--- src/rtl/oflow_pe_registration_pkg.sv ---
// Shared definitions for the per-PE registration/score engine.
package oflow_pe_registration_pkg;

  localparam int TOTAL_FRAME_NUM_WIDTH = 16;
  localparam int PE_NUM                = 16;

  typedef enum logic [2:0] {
    PE_IDLE  = 3'd0,
    PE_REG   = 3'd1,
    PE_SCORE = 3'd2,
    PE_DRAIN = 3'd3,
    PE_DONE  = 3'd4
  } pe_reg_state_t;

endpackage

--- src/rtl/oflow_pe_score_cmp.sv ---
// Manhattan-distance scorer with a running min/argmin; ties keep the earlier index.
module oflow_pe_score_cmp #(
  parameter int CENTER_W    = 11,
  parameter int CAND_ADDR_W = 5
) (
  input  logic                   clk,
  input  logic                   rst,
  input  logic                   clear,
  input  logic                   valid_in,
  input  logic [CAND_ADDR_W-1:0] idx_in,
  input  logic [CENTER_W-1:0]    cand_x,
  input  logic [CENTER_W-1:0]    cand_y,
  input  logic [CENTER_W-1:0]    cur_x,
  input  logic [CENTER_W-1:0]    cur_y,
  output logic [CENTER_W:0]      best_score,
  output logic [CAND_ADDR_W-1:0] best_idx,
  output logic                   best_valid
);

  logic [CENTER_W:0]      best_score_q, best_score_d;
  logic [CAND_ADDR_W-1:0] best_idx_q, best_idx_d;
  logic                   best_valid_q, best_valid_d;
  logic [CENTER_W:0]      score;

  function automatic logic [CENTER_W-1:0] abs_diff(input logic [CENTER_W-1:0] a,
                                                   input logic [CENTER_W-1:0] b);
    logic signed [CENTER_W:0] d;
    logic signed [CENTER_W:0] m;
    d = $signed({1'b0, a}) - $signed({1'b0, b});
    m = (d < 0) ? -d : d;
    return m[CENTER_W-1:0];
  endfunction

  // Sum of two W-bit magnitudes always fits in W+1 bits.
  assign score = {1'b0, abs_diff(cand_x, cur_x)} + {1'b0, abs_diff(cand_y, cur_y)};

  always_comb begin
    best_score_d = best_score_q;
    best_idx_d   = best_idx_q;
    best_valid_d = best_valid_q;
    if (clear) begin
      best_score_d = '1;
      best_idx_d   = '0;
      best_valid_d = 1'b0;
    end else if (valid_in && (!best_valid_q || (score < best_score_q))) begin
      best_score_d = score;
      best_idx_d   = idx_in;
      best_valid_d = 1'b1;
    end
  end

  always_ff @(posedge clk) begin
    if (rst) begin
      best_score_q <= '1;
      best_idx_q   <= '0;
      best_valid_q <= 1'b0;
    end else begin
      best_score_q <= best_score_d;
      best_idx_q   <= best_idx_d;
      best_valid_q <= best_valid_d;
    end
  end

  assign best_score = best_score_q;
  assign best_idx   = best_idx_q;
  assign best_valid = best_valid_q;

endmodule

--- src/rtl/oflow_pe_registration.sv ---
// Per-PE registration responder: writes the current bbox to history, then scores it
// against the previous-frame candidates and reports level done flags to the core.
module oflow_pe_registration
  import oflow_pe_registration_pkg::*;
#(
  parameter int CENTER_W    = 11,
  parameter int CAND_NUM    = 24,
  parameter int CAND_ADDR_W = 5,
  parameter int ID_W        = 12
) (
  input  logic                             clk,
  input  logic                             reset_N,
  input  logic                             start_registration,
  input  logic                             not_start_registration,
  input  logic [TOTAL_FRAME_NUM_WIDTH-1:0] frame_num,
  input  logic [CENTER_W-1:0]              cur_x,
  input  logic [CENTER_W-1:0]              cur_y,
  input  logic [ID_W-1:0]                  cur_id,
  input  logic [CAND_ADDR_W:0]             cand_count,
  output logic                             hist_we,
  output logic [2*CENTER_W+ID_W-1:0]       hist_wdata,
  output logic                             cand_rd_en,
  output logic [CAND_ADDR_W-1:0]           cand_rd_addr,
  input  logic [CENTER_W-1:0]              cand_x,
  input  logic [CENTER_W-1:0]              cand_y,
  output logic [CENTER_W:0]                best_score,
  output logic [CAND_ADDR_W-1:0]           best_idx,
  output logic                             best_valid,
  output logic                             done_registration,
  output logic                             done_score_calc
);

  pe_reg_state_t          state_q, state_d;
  logic [CENTER_W-1:0]    cur_x_q, cur_x_d;
  logic [CENTER_W-1:0]    cur_y_q, cur_y_d;
  logic [ID_W-1:0]        cur_id_q, cur_id_d;
  logic [CAND_ADDR_W:0]   cnt_q, cnt_d;
  logic                   score_en_q, score_en_d;
  logic [CAND_ADDR_W-1:0] rd_idx_q, rd_idx_d;
  logic                   rd_vld_q, rd_vld_d;
  logic [CAND_ADDR_W-1:0] rd_vld_idx_q, rd_vld_idx_d;
  logic                   done_reg_q, done_reg_d;
  logic                   done_score_q, done_score_d;
  logic                   cmp_clear;
  logic                   start_acc;
  logic [CAND_ADDR_W:0]   last_idx;

  assign start_acc = start_registration && ((state_q == PE_IDLE) || (state_q == PE_DONE));
  assign last_idx  = cnt_q - {{CAND_ADDR_W{1'b0}}, 1'b1};

  always_comb begin
    state_d      = state_q;
    cur_x_d      = cur_x_q;
    cur_y_d      = cur_y_q;
    cur_id_d     = cur_id_q;
    cnt_d        = cnt_q;
    score_en_d   = score_en_q;
    rd_idx_d     = rd_idx_q;
    rd_vld_d     = 1'b0;
    rd_vld_idx_d = rd_idx_q;
    done_reg_d   = done_reg_q;
    done_score_d = done_score_q;
    cmp_clear    = 1'b0;

    if (start_acc) begin
      cur_x_d      = cur_x;
      cur_y_d      = cur_y;
      cur_id_d     = cur_id;
      cnt_d        = cand_count;
      score_en_d   = (frame_num != '0) && (cand_count != '0);
      rd_idx_d     = '0;
      done_reg_d   = 1'b0;
      done_score_d = 1'b0;
      cmp_clear    = 1'b1;
      state_d      = PE_REG;
    end else if (not_start_registration && !start_registration) begin
      // Abandons any in-flight read; the pending data beat is dropped too.
      rd_idx_d     = '0;
      done_reg_d   = 1'b0;
      done_score_d = 1'b0;
      cmp_clear    = 1'b1;
      state_d      = PE_IDLE;
    end else begin
      unique case (state_q)
        PE_REG: begin
          done_reg_d = 1'b1;
          if (score_en_q) begin
            state_d = PE_SCORE;
          end else begin
            done_score_d = 1'b1;
            state_d      = PE_DONE;
          end
        end
        PE_SCORE: begin
          rd_vld_d     = 1'b1;
          rd_vld_idx_d = rd_idx_q;
          if ({1'b0, rd_idx_q} == last_idx) begin
            rd_idx_d = '0;
            state_d  = PE_DRAIN;
          end else begin
            rd_idx_d = rd_idx_q + CAND_ADDR_W'(1);
          end
        end
        PE_DRAIN: begin
          done_score_d = 1'b1;
          state_d      = PE_DONE;
        end
        default: ;
      endcase
    end
  end

  always_ff @(posedge clk) begin
    if (reset_N) begin
      state_q      <= PE_IDLE;
      cur_x_q      <= '0;
      cur_y_q      <= '0;
      cur_id_q     <= '0;
      cnt_q        <= '0;
      score_en_q   <= 1'b0;
      rd_idx_q     <= '0;
      rd_vld_q     <= 1'b0;
      rd_vld_idx_q <= '0;
      done_reg_q   <= 1'b0;
      done_score_q <= 1'b0;
    end else begin
      state_q      <= state_d;
      cur_x_q      <= cur_x_d;
      cur_y_q      <= cur_y_d;
      cur_id_q     <= cur_id_d;
      cnt_q        <= cnt_d;
      score_en_q   <= score_en_d;
      rd_idx_q     <= rd_idx_d;
      rd_vld_q     <= rd_vld_d;
      rd_vld_idx_q <= rd_vld_idx_d;
      done_reg_q   <= done_reg_d;
      done_score_q <= done_score_d;
    end
  end

  oflow_pe_score_cmp #(
    .CENTER_W    (CENTER_W),
    .CAND_ADDR_W (CAND_ADDR_W)
  ) u_cmp (
    .clk        (clk),
    .rst        (reset_N),
    .clear      (cmp_clear),
    .valid_in   (rd_vld_q),
    .idx_in     (rd_vld_idx_q),
    .cand_x     (cand_x),
    .cand_y     (cand_y),
    .cur_x      (cur_x_q),
    .cur_y      (cur_y_q),
    .best_score (best_score),
    .best_idx   (best_idx),
    .best_valid (best_valid)
  );

  // Strobes are masked while reset is held so nothing leaks out in the reset cycle.
  assign hist_we           = (state_q == PE_REG) && !reset_N;
  assign cand_rd_en        = (state_q == PE_SCORE) && !reset_N;
  assign cand_rd_addr      = rd_idx_q;
  assign hist_wdata        = {cur_id_q, cur_y_q, cur_x_q};
  assign done_registration = done_reg_q;
  assign done_score_calc   = done_score_q;

endmodule
--- config.mk ---
export PLATFORM = asap7
export DESIGN_NAME = oflow_pe_registration
export DESIGN_NICKNAME = d
export VERILOG_FILES = /design/src/rtl/oflow_pe_registration_pkg.sv /design/src/rtl/oflow_pe_score_cmp.sv /design/src/rtl/oflow_pe_registration.sv
export SDC_FILE = /design/constraint.sdc
export NUM_CORES = 1
export LEC_CHECK = 0
export ABC_AREA = 1
export BUFFER_PORTS_ARGS = -buffer_cell BUFx2_ASAP7_75t_R
export CAP_MARGIN = 20
export CORE_MARGIN = 1
export CORE_UTILIZATION = 40
export CORNER = BC
export CTS_BUF_LIST = BUFx4_ASAP7_75t_R BUFx8_ASAP7_75t_R BUFx16f_ASAP7_75t_R
export DETAILED_ROUTE_END_ITERATION = 8
export GPL_TIMING_DRIVEN = 0
export REMOVE_ABC_BUFFERS = 1
export SETUP_SLACK_MARGIN = 30.0
export SLEW_MARGIN = 20
export SYNTH_ARGS = -nofsm -noshare
export SYNTH_HDL_FRONTEND = slang
export SYNTH_HIERARCHICAL = 1
export SYNTH_MINIMUM_KEEP_SIZE = 0
export SYNTH_SLANG_ARGS = --single-unit
export TNS_END_PERCENT = 5
--- constraint.sdc ---
# times in ps, capacitances in fF
create_clock -name clk -period 730 [get_ports clk]
set_input_delay 146 -clock clk [delete_from_list [all_inputs] [get_ports clk]]
set_output_delay 146 -clock clk [all_outputs]
set_load 1 [all_outputs]
==> results of run 1 <==
## layer usage
metal  wire length, um  share of wire, %  track usage (%)  up-vias
M4                 115               5.5             2.01      110
M3                 965                46             14.0      260
M1                   -                 -                -     3445
M5                 114               5.5             2.90        0
M2                 890                43             16.4     4069
M7                   0                 0                0        -
M6                   0                 0                0        0
## metrics by stage
step / hold WS, ps / utilization [%] / setup WS (ps) / power, uW
global route: 41.7 / 46.2 / 72.7 / 1070
global placement: 39.6 / 45.1 / 44.8 / 903
CTS: 40.4 / 46.2 / 99.5 / 1030
floorplan: 38.1 / - / 101 / 837
finish: 40.5 / 46.2 / 94.1 / 1020
detailed placement: 39.6 / 45.2 / 42.0 / 906
## layout by cell type, fill, tap and decap left out, types with 35 or more instances in the layout
cell type and instances:
AOI21x1 88, OA21x2 87, XOR2x2 73, BUFx2 142
INVx1 162, NOR2x1 102, NAND2x1 144, DFFHQNx1 75
NAND3x1 35, OAI21x1 86
## state kept, by name, summed over array words and instances (netlist names)
name	cells
done_registration	1
u_cmp/best_valid	1
score_en_q	1
cur_y_q	11
cand_rd_addr	5
cur_id_q	12
u_cmp/best_idx	5
cur_x_q	11
rd_vld_idx_q	5
state_q	3
cnt_q	6
done_score_calc	1
rd_vld_q	1
u_cmp/best_score	12
## final cells by class
type / count / share of cell area (%)
clock buffers: 10 / 0.945
clock inverters: 6 / 1.16
inverters: 180 / 6.33
multi-input cells: 731 / 63.9
flip-flops and latches: 75 / 16.7
well taps: 124 / 2.76
repair buffers: 144 / 8.19
## power by group through the flow
stage          clock network, uW  registers [uW]  logic (uW)
2_1_floorplan                  0             174         662
3_3_place_gp                   0             175         728
3_5_place_dp                   0             175         731
4_1_cts                      128             169         732
5_1_grt                      132             169         765
6_report                     125             169         726
## cell families (layout without fill, tap and decap cells)
group | Yosys count | in the layout
buffers and inverters | 202 | 340
and+or+nand+nor | 342 | 342
xor gates and xnor gates | 97 | 97
DFF | 75 | 75
AOI/OAI and AO/OA | 281 | 281
adders and majority gates | 11 | 11
## worst register-to-register path, stage by stage, from the launching register on
cell and delay [ps]:
DFFHQNx1 37, INVx1 30, NOR2x1 18, NOR2x1 11, AOI21x1 18, NAND2x2 22, NAND2x2 10, AOI21x1 48
OAI21x1 40, XOR2x2 39, NOR2x1 16, INVx2 10, AOI21x1 12, NAND3x1 29, NAND2x1 14, NAND3x1 26
NAND2x2 16, XOR2x1 23, NAND2x2 13, NOR2x1 11, OAI21x1 48, NAND2x2 40, INVx5 24, NAND2x1 11
NAND2x1 10
## worst min path at each step
| stage | start | cells after the start | to |
|---|---|---|---|
| 2_1_floorplan | cand_rd_addr[2] | 1 | rd_vld_idx_q[2] |
| 3_3_place_gp | cand_rd_addr[2] | 1 | rd_vld_idx_q[2] |
| 3_5_place_dp | cand_rd_addr[2] | 1 | rd_vld_idx_q[2] |
| 4_1_cts | cand_rd_addr[2] | 1 | rd_vld_idx_q[2] |
| 5_1_grt | cand_rd_addr[2] | 1 | rd_vld_idx_q[2] |
| 6_report | cand_rd_addr[2] | 1 | rd_vld_idx_q[2] |
==> metrics.md, run 1 <==
| Metric | Value |
|---|---|
| Status | `finished clean` |
| Synth top area cells | `DFFHQNx1 19%, NAND2x1 11%, XOR2x2 10%` |
| Leading cell type by number of instances after synthesis | `INVx1` |
| Post-CTS Setup Bufs | `0` |
| Reg power frac | `16.5%` |
| CP endpoint | `u_cmp/best_score[1]` |
| Port Buffers | `142` |
| Gr usage total | `7.22%` |
| Crit-path max cell delay | `48 ps` |
| Pleak | `0.0846 uW` |
| Asr flop ratio synth | `0%` |
| First-pass DRT Iterations | `2` |
| Critical R2R Launch | `cur_y_q[1]` |
| Worst path required time | `770 ps` |
| Htree depth | `3` |
| Post-synthesis compound-gate area fraction | `27.4%` |
| Placed cell count | `1254` |
| Internal | `501 uW` |
| Post-synth top cells | `162 x INVx1, 144 x NAND2x1, 102 x NOR2x1, 88 x AOI21x1, 87 x OA21x2` |
| Share of the synthesized area in the top cell type | `18.9%` |
| Final Instance Count excl. Fillers | `1270` |
| Avg Inst Size Synth | `0.115 sq um` |
| Placed cell area | `128 sq um` |
| Clk_skew | `3.92 ps` |
| CP top delay family | `simple AND/OR/NAND/NOR gates` |
| Post-Route Setup TNS | `0 ps` |
| Final setup fails | `0` |
| Boundary Pins | `143` |
| Cell count after synthesis | `1008` |
| TritonCTS clock tree | `built` |
| CTS sink cnt | `75` |
| Worst hold path class | `register to register` |
| Number of global-route vias before repair | `7681` |
| CTS Hold Bufs | `0` |
| VDD IR-drop max | `2.44 mV` |
| Cell Area, Synth | `116 sq um` |
| First-pass GRT wire length | `3440 um` |
| Gr ovfl total | `0` |
| Rows | `62` |
| Core Area | `284 sq um` |
| Initial DRC count | `117` |
| Area of the multi-input gates | `83.8 sq um` |
| N_diodes | `0` |
| Seq/Total Area, Yosys | `18.9%` |
| Chip width | `19.0 um` |
| Fin crit period | `636 ps` |
| Fillcell total | `1577` |
| Primary FF master, synth | `DFFHQNx1` |
| Launch point of the worst path | `cand_y[0]` |
| Max-Cap Viols | `0` |
| Layout cell share with drive strength beyond 1 | `35.5%` |
| Reg2reg setup slack | `141 ps` |
| Resized cells post-CTS | `0` |
| Period utilisation layout | `87.1%` |
| Critical Path Fanout Max | `12` |
| Post-synth top area cell | `DFFHQNx1` |
| Clock tree buffer depth | `2` |
| Yosys Warn Count | `33` |
| Critical path class | `input pin to register` |
| Slew headroom | `60.3%` |
| Comb pwr share | `71.2%` |
| Pwr dens | `7780 mW/mm^2` |
| Reg area | `21.9 sq um` |
| Largest net degree at the start of global routing | `44` |
| Worst flop-to-flop path endpoint | `u_cmp/best_score[1]` |
| Xor/xnor cell area share of the yosys netlist | `13.5%` |
| Wirelength per Cell | `1.64 um` |
| Sw Share | `50.9%` |
| Worst-margin pin slew | `127 ps` |
| Final hold violation count | `0` |
| Syn-to-layout area delta | `13.2%` |
| Die area | `362 sq um` |
| Routability cong. | `0.563` |
| Worst skew pair latency | `51 ps` |
| Clock transition at the registers of the reported paths | `22 ps` |
| Net switching power | `519 uW` |
| F_max | `1570 MHz` |
| CP bufs+invs | `4` |
| Worst setup EP type | `register` |
| Layout Nets | `1226` |
| Die Y | `19.0 um` |
| Final wirelength | `2090 um` |
| Starting Density | `40.8%` |
| Total number of vias | `7884` |
| Distinct cells, synth | `36` |
| Startpoint types | `input pin` |
| TritonCTS Buffers | `9` |
| Max-slew violations | `0` |
| Number of remaining DRC errors | `0` |
| HPWL after detailed placement | `1770 um` |
| Synth Register Bits | `75` |
| Adder-Cell Fraction of Synth Area | `1.43%` |
| Crit path max-delay cell type | `OAI21x1` |
| Final ANT Viol Nets | `0` |
| Number of vias per cell | `6.21` |
| Main combinational cell family by area after synthesis | `simple AND/OR/NAND/NOR gates` |
| RSZ-0062 raised after global routing | `no` |
| Final Cell Area | `131 sq um` |
| Clock share of power | `12.3%` |
| Clock root cell | `BUFx4` |
| Stages on worst setup path | `25` |
| Worst Reg-to-Reg Cells | `24` |
| Crit path arrival time | `676 ps` |
| Simple-Gate Fraction of Synth Area | `30.0%` |
Note: power is estimated with default switching activity, not from simulation.
==> inputs of run 2 (changes only) <==
- CELL_PAD_IN_SITES_DETAIL_PLACEMENT: default -> 1
- CELL_PAD_IN_SITES_GLOBAL_PLACEMENT: default -> 1
- PLACE_DENSITY_LB_ADDON: default -> 0.1
- SYNTH_HIERARCHICAL: 1 -> default
- SYNTH_MINIMUM_KEEP_SIZE: 0 -> default
==> run 2 against run 1 <==
Compared with the run above: first-iteration DRC count shrank 32%; clock-buffer cell count grew 1; clock skew is essentially flat; sequential power is essentially flat; synthesized cell count shrank 14%; critical path depth shrank 2; clock power grew 6%; sequential share of layout area grew 2.3 points; combinational power shrank 13%; total power shrank 8.5%; core utilization grew 0.51 points; maximum frequency grew 10%.
==> metrics.md, run 2 <==
| Metric | Value |
|---|---|
| Final hold violation count | `0 (unchanged)` |
| Reg power frac | `18.4% (+1.9 points)` |
| Post-synth top area cell | `DFFHQNx1` |
| Final ANT Viol Nets | `0 (unchanged)` |
| Adder-Cell Fraction of Synth Area | `1.66% (+0.23 points)` |
| Boundary Pins | `143 (unchanged)` |
| Clock transition at the registers of the reported paths | `22 ps (about the same)` |
| Net switching power | `454 uW (-12%)` |
| TritonCTS clock tree | `built` |
| Avg Inst Size Synth | `0.115 sq um (-0.14%)` |
| Post-CTS Setup Bufs | `0 (unchanged)` |
| Post-Route Setup TNS | `0 ps (unchanged)` |
| Startpoint types | `input pin` |
| Final wirelength | `1910 um (-8.2%)` |
| Gr usage total | `7.57% (+0.34 points)` |
| Yosys Warn Count | `1 (-97%)` |
| Placed cell count | `1115 (-11%)` |
| Simple-Gate Fraction of Synth Area | `26.2% (-3.8 points)` |
| Die Y | `17.8 um (-6.4%)` |
| Htree depth | `3 (unchanged)` |
| Slew headroom | `45.7% (-15 points)` |
| Sw Share | `48.7% (-2.2 points)` |
| Routability cong. | `0.553 (-1.6%)` |
| Layout Nets | `1095 (-11%)` |
| Worst setup EP type | `register` |
| Worst-margin pin slew | `174 ps (+46.6 ps)` |
| Internal | `479 uW (-4.4%)` |
| Critical Path Fanout Max | `11 (-1)` |
| Most frequent cells in the layout | `150 x INVx1, 142 x BUFx2, 109 x NAND2x1` |
| Setup ws final | `153 ps (+58.6 ps)` |
| Fillcell total | `1782 (+13%)` |
| Leading cell type by number of instances after synthesis | `INVx1` |
| Status | `finished clean` |
| Rows | `58 (-6.5%)` |
| First-pass DRT Iterations | `2 (unchanged)` |
| Cell Area, Synth | `99.8 sq um (-14%)` |
| Cell count after synthesis | `870 (-14%)` |
| Initial DRC count | `80 (-32%)` |
| Number of remaining DRC errors | `0 (unchanged)` |
| Core Area | `247 sq um (-13%)` |
| Crit path arrival time | `616 ps (-61 ps)` |
| Area of the multi-input gates | `68.8 sq um (-18%)` |
| Pleak | `0.0745 uW (-12%)` |
| Number of global-route vias before repair | `7159 (-6.8%)` |
| CTS Hold Bufs | `0 (unchanged)` |
| Worst Reg-to-Reg Cells | `22 (-8.3%)` |
| Largest net degree at the start of global routing | `45 (+2.3%)` |
| Clock tree buffer depth | `2 (unchanged)` |
| Post-synthesis compound-gate area fraction | `27.9% (+0.53 points)` |
| Distinct cells, synth | `36 (unchanged)` |
| Max-Cap Viols | `0 (unchanged)` |
| Primary FF master, synth | `DFFHQNx1` |
| Wirelength per Cell | `1.69 um (+3.1%)` |
| Syn-to-layout area delta | `15.5%` |
| TritonCTS Buffers | `9 (unchanged)` |
| Seq/Total Area, Yosys | `21.9% (+3.0 points)` |
| Layout cell share with drive strength beyond 1 | `38.9% (+3.4 points)` |
| Share of the synthesized area in the top cell type | `21.9% (+3.0 points)` |
| Clk_skew | `3.94 ps (+0.0225 ps)` |
| Worst skew pair latency | `51 ps (about the same)` |
| N_diodes | `0 (unchanged)` |
| Asr flop ratio synth | `0% (unchanged)` |
| Most common cell after layout, fill and taps aside | `INVx1` |
| RSZ-0062 raised after global routing | `no` |
| Chip width | `17.8 um (-6.4%)` |
| Synth Register Bits | `75 (unchanged)` |
| WHS Path Cells | `1 (unchanged)` |
| Resized cells post-CTS | `0 (unchanged)` |
| First-pass GRT wire length | `3180 um (-7.6%)` |
| Total number of vias | `6996 (-11%)` |
| Layout Utilization | `46.7% (+0.51 points)` |
| Final Instance Count excl. Fillers | `1131 (-11%)` |
| Die area | `317 sq um (-12%)` |
| Main combinational cell family by area after synthesis | `compound AO/OA/AOI/OAI gates` |
| VDD IR-drop max | `3.11 mV (+28%)` |
| Clock share of power | `14.1% (+1.8 points)` |
| Synth top area cells | `DFFHQNx1 22%, NAND2x1 9.6%, OA21x2 9.1%` |
| CTS sink cnt | `75 (unchanged)` |
| Number of vias per cell | `6.19 (-0.36%)` |
| HPWL after detailed placement | `1630 um (-8.0%)` |
| Pwr dens | `8090 mW/mm^2 (+4.0%)` |
| Reg area | `21.9 sq um (unchanged)` |
| Post-synth top cells | `151 x INVx1, 109 x NAND2x1, 89 x OA21x2, 81 x NOR2x1` |
| Gr ovfl total | `0 (unchanged)` |
| Port Buffers | `142 (unchanged)` |
| Clock root cell | `BUFx4` |
| Worst hold path class | `register to register` |
| Final setup fails | `0 (unchanged)` |
| Max-slew violations | `0 (unchanged)` |
| Period utilisation layout | `79.1% (-8.0 points)` |
| Worst path required time | `768 ps (-2 ps)` |
| Xor/xnor cell area share of the yosys netlist | `13.1% (-0.44 points)` |
| Dpl ws | `99.9 ps (+57.9 ps)` |
| Fin crit period | `577 ps (-58.6 ps)` |
| Critical path class | `input pin to register` |
| Comb pwr share | `67.5% (-3.7 points)` |
| Starting Density | `40.4% (-0.38 points)` |
| F_max | `1730 MHz (+10%)` |
## run 2: path summary, 6_finish.rpt
check / slack [ps] / to / start
min reg2reg: 34 / rd_vld_idx_q[3] / cand_rd_addr[3]
max reg2reg: 208 / u_cmp.best_score[3] / cur_y_q[1]
max: 153 / u_cmp.best_score[3] / cand_y[1]
min: 34 / rd_vld_idx_q[3] / cand_rd_addr[3]
## run 2: worst max-delay path, cell delays in order
cell and delay [ps]:
BUFx2 16, XNOR2x2 27, NOR2x1 10, AOI21x1 17
OAI21x1 16, AOI21x1 45, OAI21x1 39, NAND3x2 27
XOR2x2 34, NAND2x1 18, OAI21x1 12, AOI21x1 23
INVx2 12, OAI21x1 16, NAND3x1 12, NAND2x1 14
NOR2x2 13, NAND3x1 15, NAND2x1 10, AOI21x1 33
BUFx6f 29, AOI21x1 10, NAND2x1 11
## run 2: metrics by stage
stage | cell area, sq um | total power [uW] | hold WS, ps
4_1_cts | 115 | 944 | 34.4
3_5_place_dp | 113 | 814 | 34.3
6_report | 115 | 933 | 34.1
5_1_grt | 115 | 977 | 36.2
2_1_floorplan | 97.9 | 748 | 32.8
3_3_place_gp | 112 | 810 | 33.8
## run 2: power by group through the flow
stage          Combinational, uW  Clock, uW  Sequential (uW)
2_1_floorplan                571          0              177
3_3_place_gp                 632          0              178
3_5_place_dp                 636          0              178
4_1_cts                      637        135              172
5_1_grt                      665        139              173
6_report                     630        132              172
## run 2: area by class of cell
type                            count  area share [%]
Clock buffer                       11            1.35
Multi-Input combinational cell    613            59.6
Inverter                          162            6.32
Timing Repair Buffer              149            10.1
Sequential cell                    75            19.0
Clock inverter                      5           0.657
Tap cell                          116            2.93
## run 2: kinds of logic (layout without fill, tap and decap cells)
kind of cell,after synthesis,after routing
simple gates,269,269
buf+inv,182,327
fa+ha+maj,11,11
compound gates,252,252
xor+xnor,81,81
flops,75,75
## run 2: per-layer routing
metal | wire length [um] | up-vias | GRT usage, %
M7 | 0 | - | 0
M6 | 0 | 0 | 0
M5 | 91 | 0 | 2.51
M4 | 103 | 101 | 2.61
M3 | 912 | 206 | 15.2
M2 | 807 | 3671 | 16.6
M1 | - | 3018 | -
==> inputs of run 3 (changes only) <==
- ABC_AREA: 1 -> 0
- clock period: 730 -> 570 ps (I/O delays scaled with it)
==> run 3 against run 2 <==
Compared with the run above: first-iteration DRC count is 61% higher; setup slack worse by 120 ps; clock-buffer cell count is 2 lower; design area is 8.9% lower; critical path depth fell by 3; register-to-register slack lost 150 ps.
==> metrics.md, run 3 <==
| Metric | Value |
|---|---|
| Htree depth | `3 (unchanged)` |
| Net switching power | `345 uW (-24%)` |
| Clk_skew | `4.14 ps (+0.195 ps)` |
| Layout cell share with drive strength beyond 1 | `55.0% (+16 points)` |
| Slew headroom | `32.7% (-13 points)` |
| DR top layer | `M5` |
| Synth top area cells | `DFFHQNx1 25%, XNOR2x2 7.6%, OA211x2 7.0%` |
| Worst skew pair latency | `50 ps (about the same)` |
| Post-synth top cells | `83 x INVx1, 75 x DFFHQNx1, 69 x OR2x2, 53 x OA211x2, 42 x XNOR2x2` |
| Core Area | `216 sq um (-13%)` |
| Internal | `547 uW (+14%)` |
| VDD IR-drop max | `3.49 mV (+12%)` |
| Die area | `284 sq um (-10%)` |
| Critical Path Fanout Max | `7 (-4)` |
| Sw Share | `38.7% (-10 points)` |
| RSZ-0062 raised after global routing | `no` |
| Status | `finished clean` |
| Final hold violation count | `0 (unchanged)` |
| Clock root cell | `BUFx4` |
| Starting Density | `40.9% (+0.47 points)` |
| Design Power | `892 uW (-4.5%)` |
| First-pass GRT wire length | `3220 um (+1.3%)` |
| Yosys Warn Count | `1 (unchanged)` |
| Critical R2R Launch | `cur_x_q[3]` |
| Most frequent cells in the layout | `141 x BUFx2, 83 x INVx1, 75 x DFFHQNx1` |
| First-pass DRT Iterations | `4 (+2)` |
| F_max | `1880 MHz` |
| Fin crit period | `533 ps` |
| Chip width | `16.9 um (-5.3%)` |
| Largest net degree at the start of global routing | `45 (unchanged)` |
| Share of the synthesized area in the top cell type | `24.8% (+2.9 points)` |
| Primary FF master, synth | `DFFHQNx1` |
| WHS Path Cells | `1 (unchanged)` |
| CTS sink cnt | `75 (unchanged)` |
| Placed cell count | `933 (-16%)` |
| TritonCTS clock tree | `built` |
| Hold endpoint | `done_registration` |
| Post-synth top area cell | `DFFHQNx1` |
| Avg Inst Size Synth | `0.124 sq um (+8.1%)` |
| Most common cell after layout, fill and taps aside | `BUFx2` |
| Pleak | `0.0724 uW (-2.8%)` |
| Period utilisation layout | `93.4%` |
| Seq/Total Area, Yosys | `24.8% (+2.9 points)` |
| Cell Area, Synth | `88.2 sq um (-12%)` |
| CTS Hold Bufs | `0 (unchanged)` |
| Gr usage total | `8.62% (+1.1 points)` |
| Wirelength per Cell | `2.08 um (+23%)` |
| Cell count after synthesis | `711 (-18%)` |
| Number of remaining DRC errors | `0 (unchanged)` |
| Area of the multi-input gates | `61.0 sq um (-11%)` |
| Critical path class | `input pin to register` |
| Layout Utilization | `48.7% (+2.0 points)` |
| Routability cong. | `0.544 (-1.8%)` |
| Distinct cells, synth | `42 (+17%)` |
| Final wirelength | `2040 um (+6.4%)` |
| Final ANT Viol Nets | `0 (unchanged)` |
| M4 Wirelength | `176 um (+71%)` |
| Worst path required time | `611 ps (-157 ps)` |
| Clock tree buffer depth | `2 (unchanged)` |
| Total number of vias | `6902 (-1.3%)` |
| Final setup fails | `0 (unchanged)` |
| Worst Reg-to-Reg Cells | `20 (-9.1%)` |
| Worst setup EP type | `register` |
| Reg area | `21.9 sq um (unchanged)` |
| Worst-margin pin slew | `215 ps (+41.6 ps)` |
| Pwr dens | `8490 mW/mm^2 (+4.9%)` |
| Synth Register Bits | `75 (unchanged)` |
| Reg2reg setup slack | `57 ps (-152 ps)` |
| Gr ovfl total | `0 (unchanged)` |
| Reg power frac | `24.9% (+6.5 points)` |
| Worst flop-to-flop path endpoint | `u_cmp.best_idx[0]` |
| Fillcell total | `1484 (-17%)` |
| Comb pwr share | `59.6% (-7.9 points)` |
| Boundary Pins | `143 (unchanged)` |
| Number of vias per cell | `7.06 (+14%)` |
| HPWL after detailed placement | `1560 um (-4.1%)` |
| Hold path startpoint | `done_registration` |
| WL M3 | `956 um (+4.8%)` |
| Number of global-route vias before repair | `6721 (-6.1%)` |
| M2 Wirelength | `824 um (+2.1%)` |
| Clock transition at the registers of the reported paths | `23 ps (about the same)` |
| Layout Nets | `949 (-13%)` |
| Port Buffers | `142 (unchanged)` |
| Syn-to-layout area delta | `19.0%` |
| Final Instance Count excl. Fillers | `977 (-14%)` |
| Startpoint types | `input pin` |
| Crit path arrival time | `573 ps (-42 ps)` |
| Max-slew violations | `0 (unchanged)` |
| Leading cell type by number of instances after synthesis | `INVx1` |
| Asr flop ratio synth | `0% (unchanged)` |
| Die Y | `16.9 um (-5.3%)` |
| TritonCTS Buffers | `9 (unchanged)` |
| Clock share of power | `15.5% (+1.4 points)` |
| Max-Cap Viols | `0 (unchanged)` |
| Rows | `54 (-6.9%)` |
| N_diodes | `0 (unchanged)` |
| Worst hold path class | `register to register` |
| Initial DRC count | `129 (+61%)` |
-- run 3: per-stage QoR --
stage | hold slack, ps | instance area (sq um) | worst slack [ps] | TNS [ps]
after floorplan | 35.4 | 85.9 | -29.6 | -419
after global placement | 36.8 | 99.4 | -78.1 | -1252
after detailed placement | 37.6 | 99.4 | -84.4 | -1365
after CTS | 38.1 | 103 | 30.5 | 0
after global routing | 39.9 | 105 | 29.6 | 0
final | 38.1 | 105 | 37.3 | 0
-- run 3: layout make-up --
type | count | share of cell area [%]
multi-input combinational | 526 | 58.1
sequential | 75 | 20.8
timing repair buffer | 169 | 12.5
inverter | 83 | 3.46
tap | 108 | 3.00
clock inverter | 7 | 1.28
clock buffer | 9 | 0.875
-- run 3: layer usage --
| metal | global-route usage [%] | up-vias |
|---|---|---|
| M1 | - | 2758 |
| M2 | 19.2 | 3751 |
| M3 | 16.7 | 307 |
| M4 | 3.57 | 86 |
| M5 | 2.57 | 0 |
| M6 | 0 | 0 |
| M7 | 0 | - |
-- run 3: worst max path at each step --
stage	from	endpoint	slack [ps]	cells after the start
after global placement	cand_y[8]	u_cmp.best_score[10]	-78	20
after global routing	cand_y[0]	u_cmp.best_idx[0]	30	20
after detailed placement	cand_y[2]	u_cmp.best_score[8]	-84	20
final	cand_y[0]	u_cmp.best_idx[0]	37	20
after CTS	cand_y[0]	u_cmp.best_idx[2]	30	20
after floorplan	cand_y[8]	u_cmp.best_score[10]	-30	19
-- run 3: cells by family (layout without fill, tap and decap cells) --
family          count (synthesis)  in the layout  synth area share (%)
compound gates                182            183                  25.1
buf+inv                       111            268                  6.79
flops                          75             75                  24.8
fa+ha+maj                      30             30                  4.71
simple gates                  235            235                  24.3
xor+xnor                       78             78                  14.3
-- run 3: power groups by stage --
stage          Clock, uW  Sequential [uW]  Combinational [uW]
5_1_grt              147              223                 554
3_3_place_gp           0              230                 502
2_1_floorplan          0              229                 442
3_5_place_dp           0              230                 508
6_report             138              222                 531
4_1_cts              141              222                 511
-- run 3: repair_timing --
| action | CTS | global route |
|---|---|---|
| cloned | 1 | 1 |
| setup buffers | 8 | 16 |
| resized for setup | 2 | 9 |
| endpoints found under the setup margin | 17 | 17 |
| endpoints found under the hold margin | 0 | 0 |
| pin swaps | 6 | 26 |
-- run 3: worst max-delay path, stage by stage --
cell,delay (ps)
BUFx4f,11
OR2x2,18
FAx1,25
XNOR2x2,32
XNOR2x2,24
AND2x4,15
AND4x2,35
AND5x2,31
NAND2x2,9
AND3x1,14
OR3x1,22
XOR2x2,27
XNOR2x2,22
XNOR2x1,19
XNOR2x2,28
OR4x1,36
OA221x2,38
BUFx6f,18
NAND2x1,10
OA211x2,20
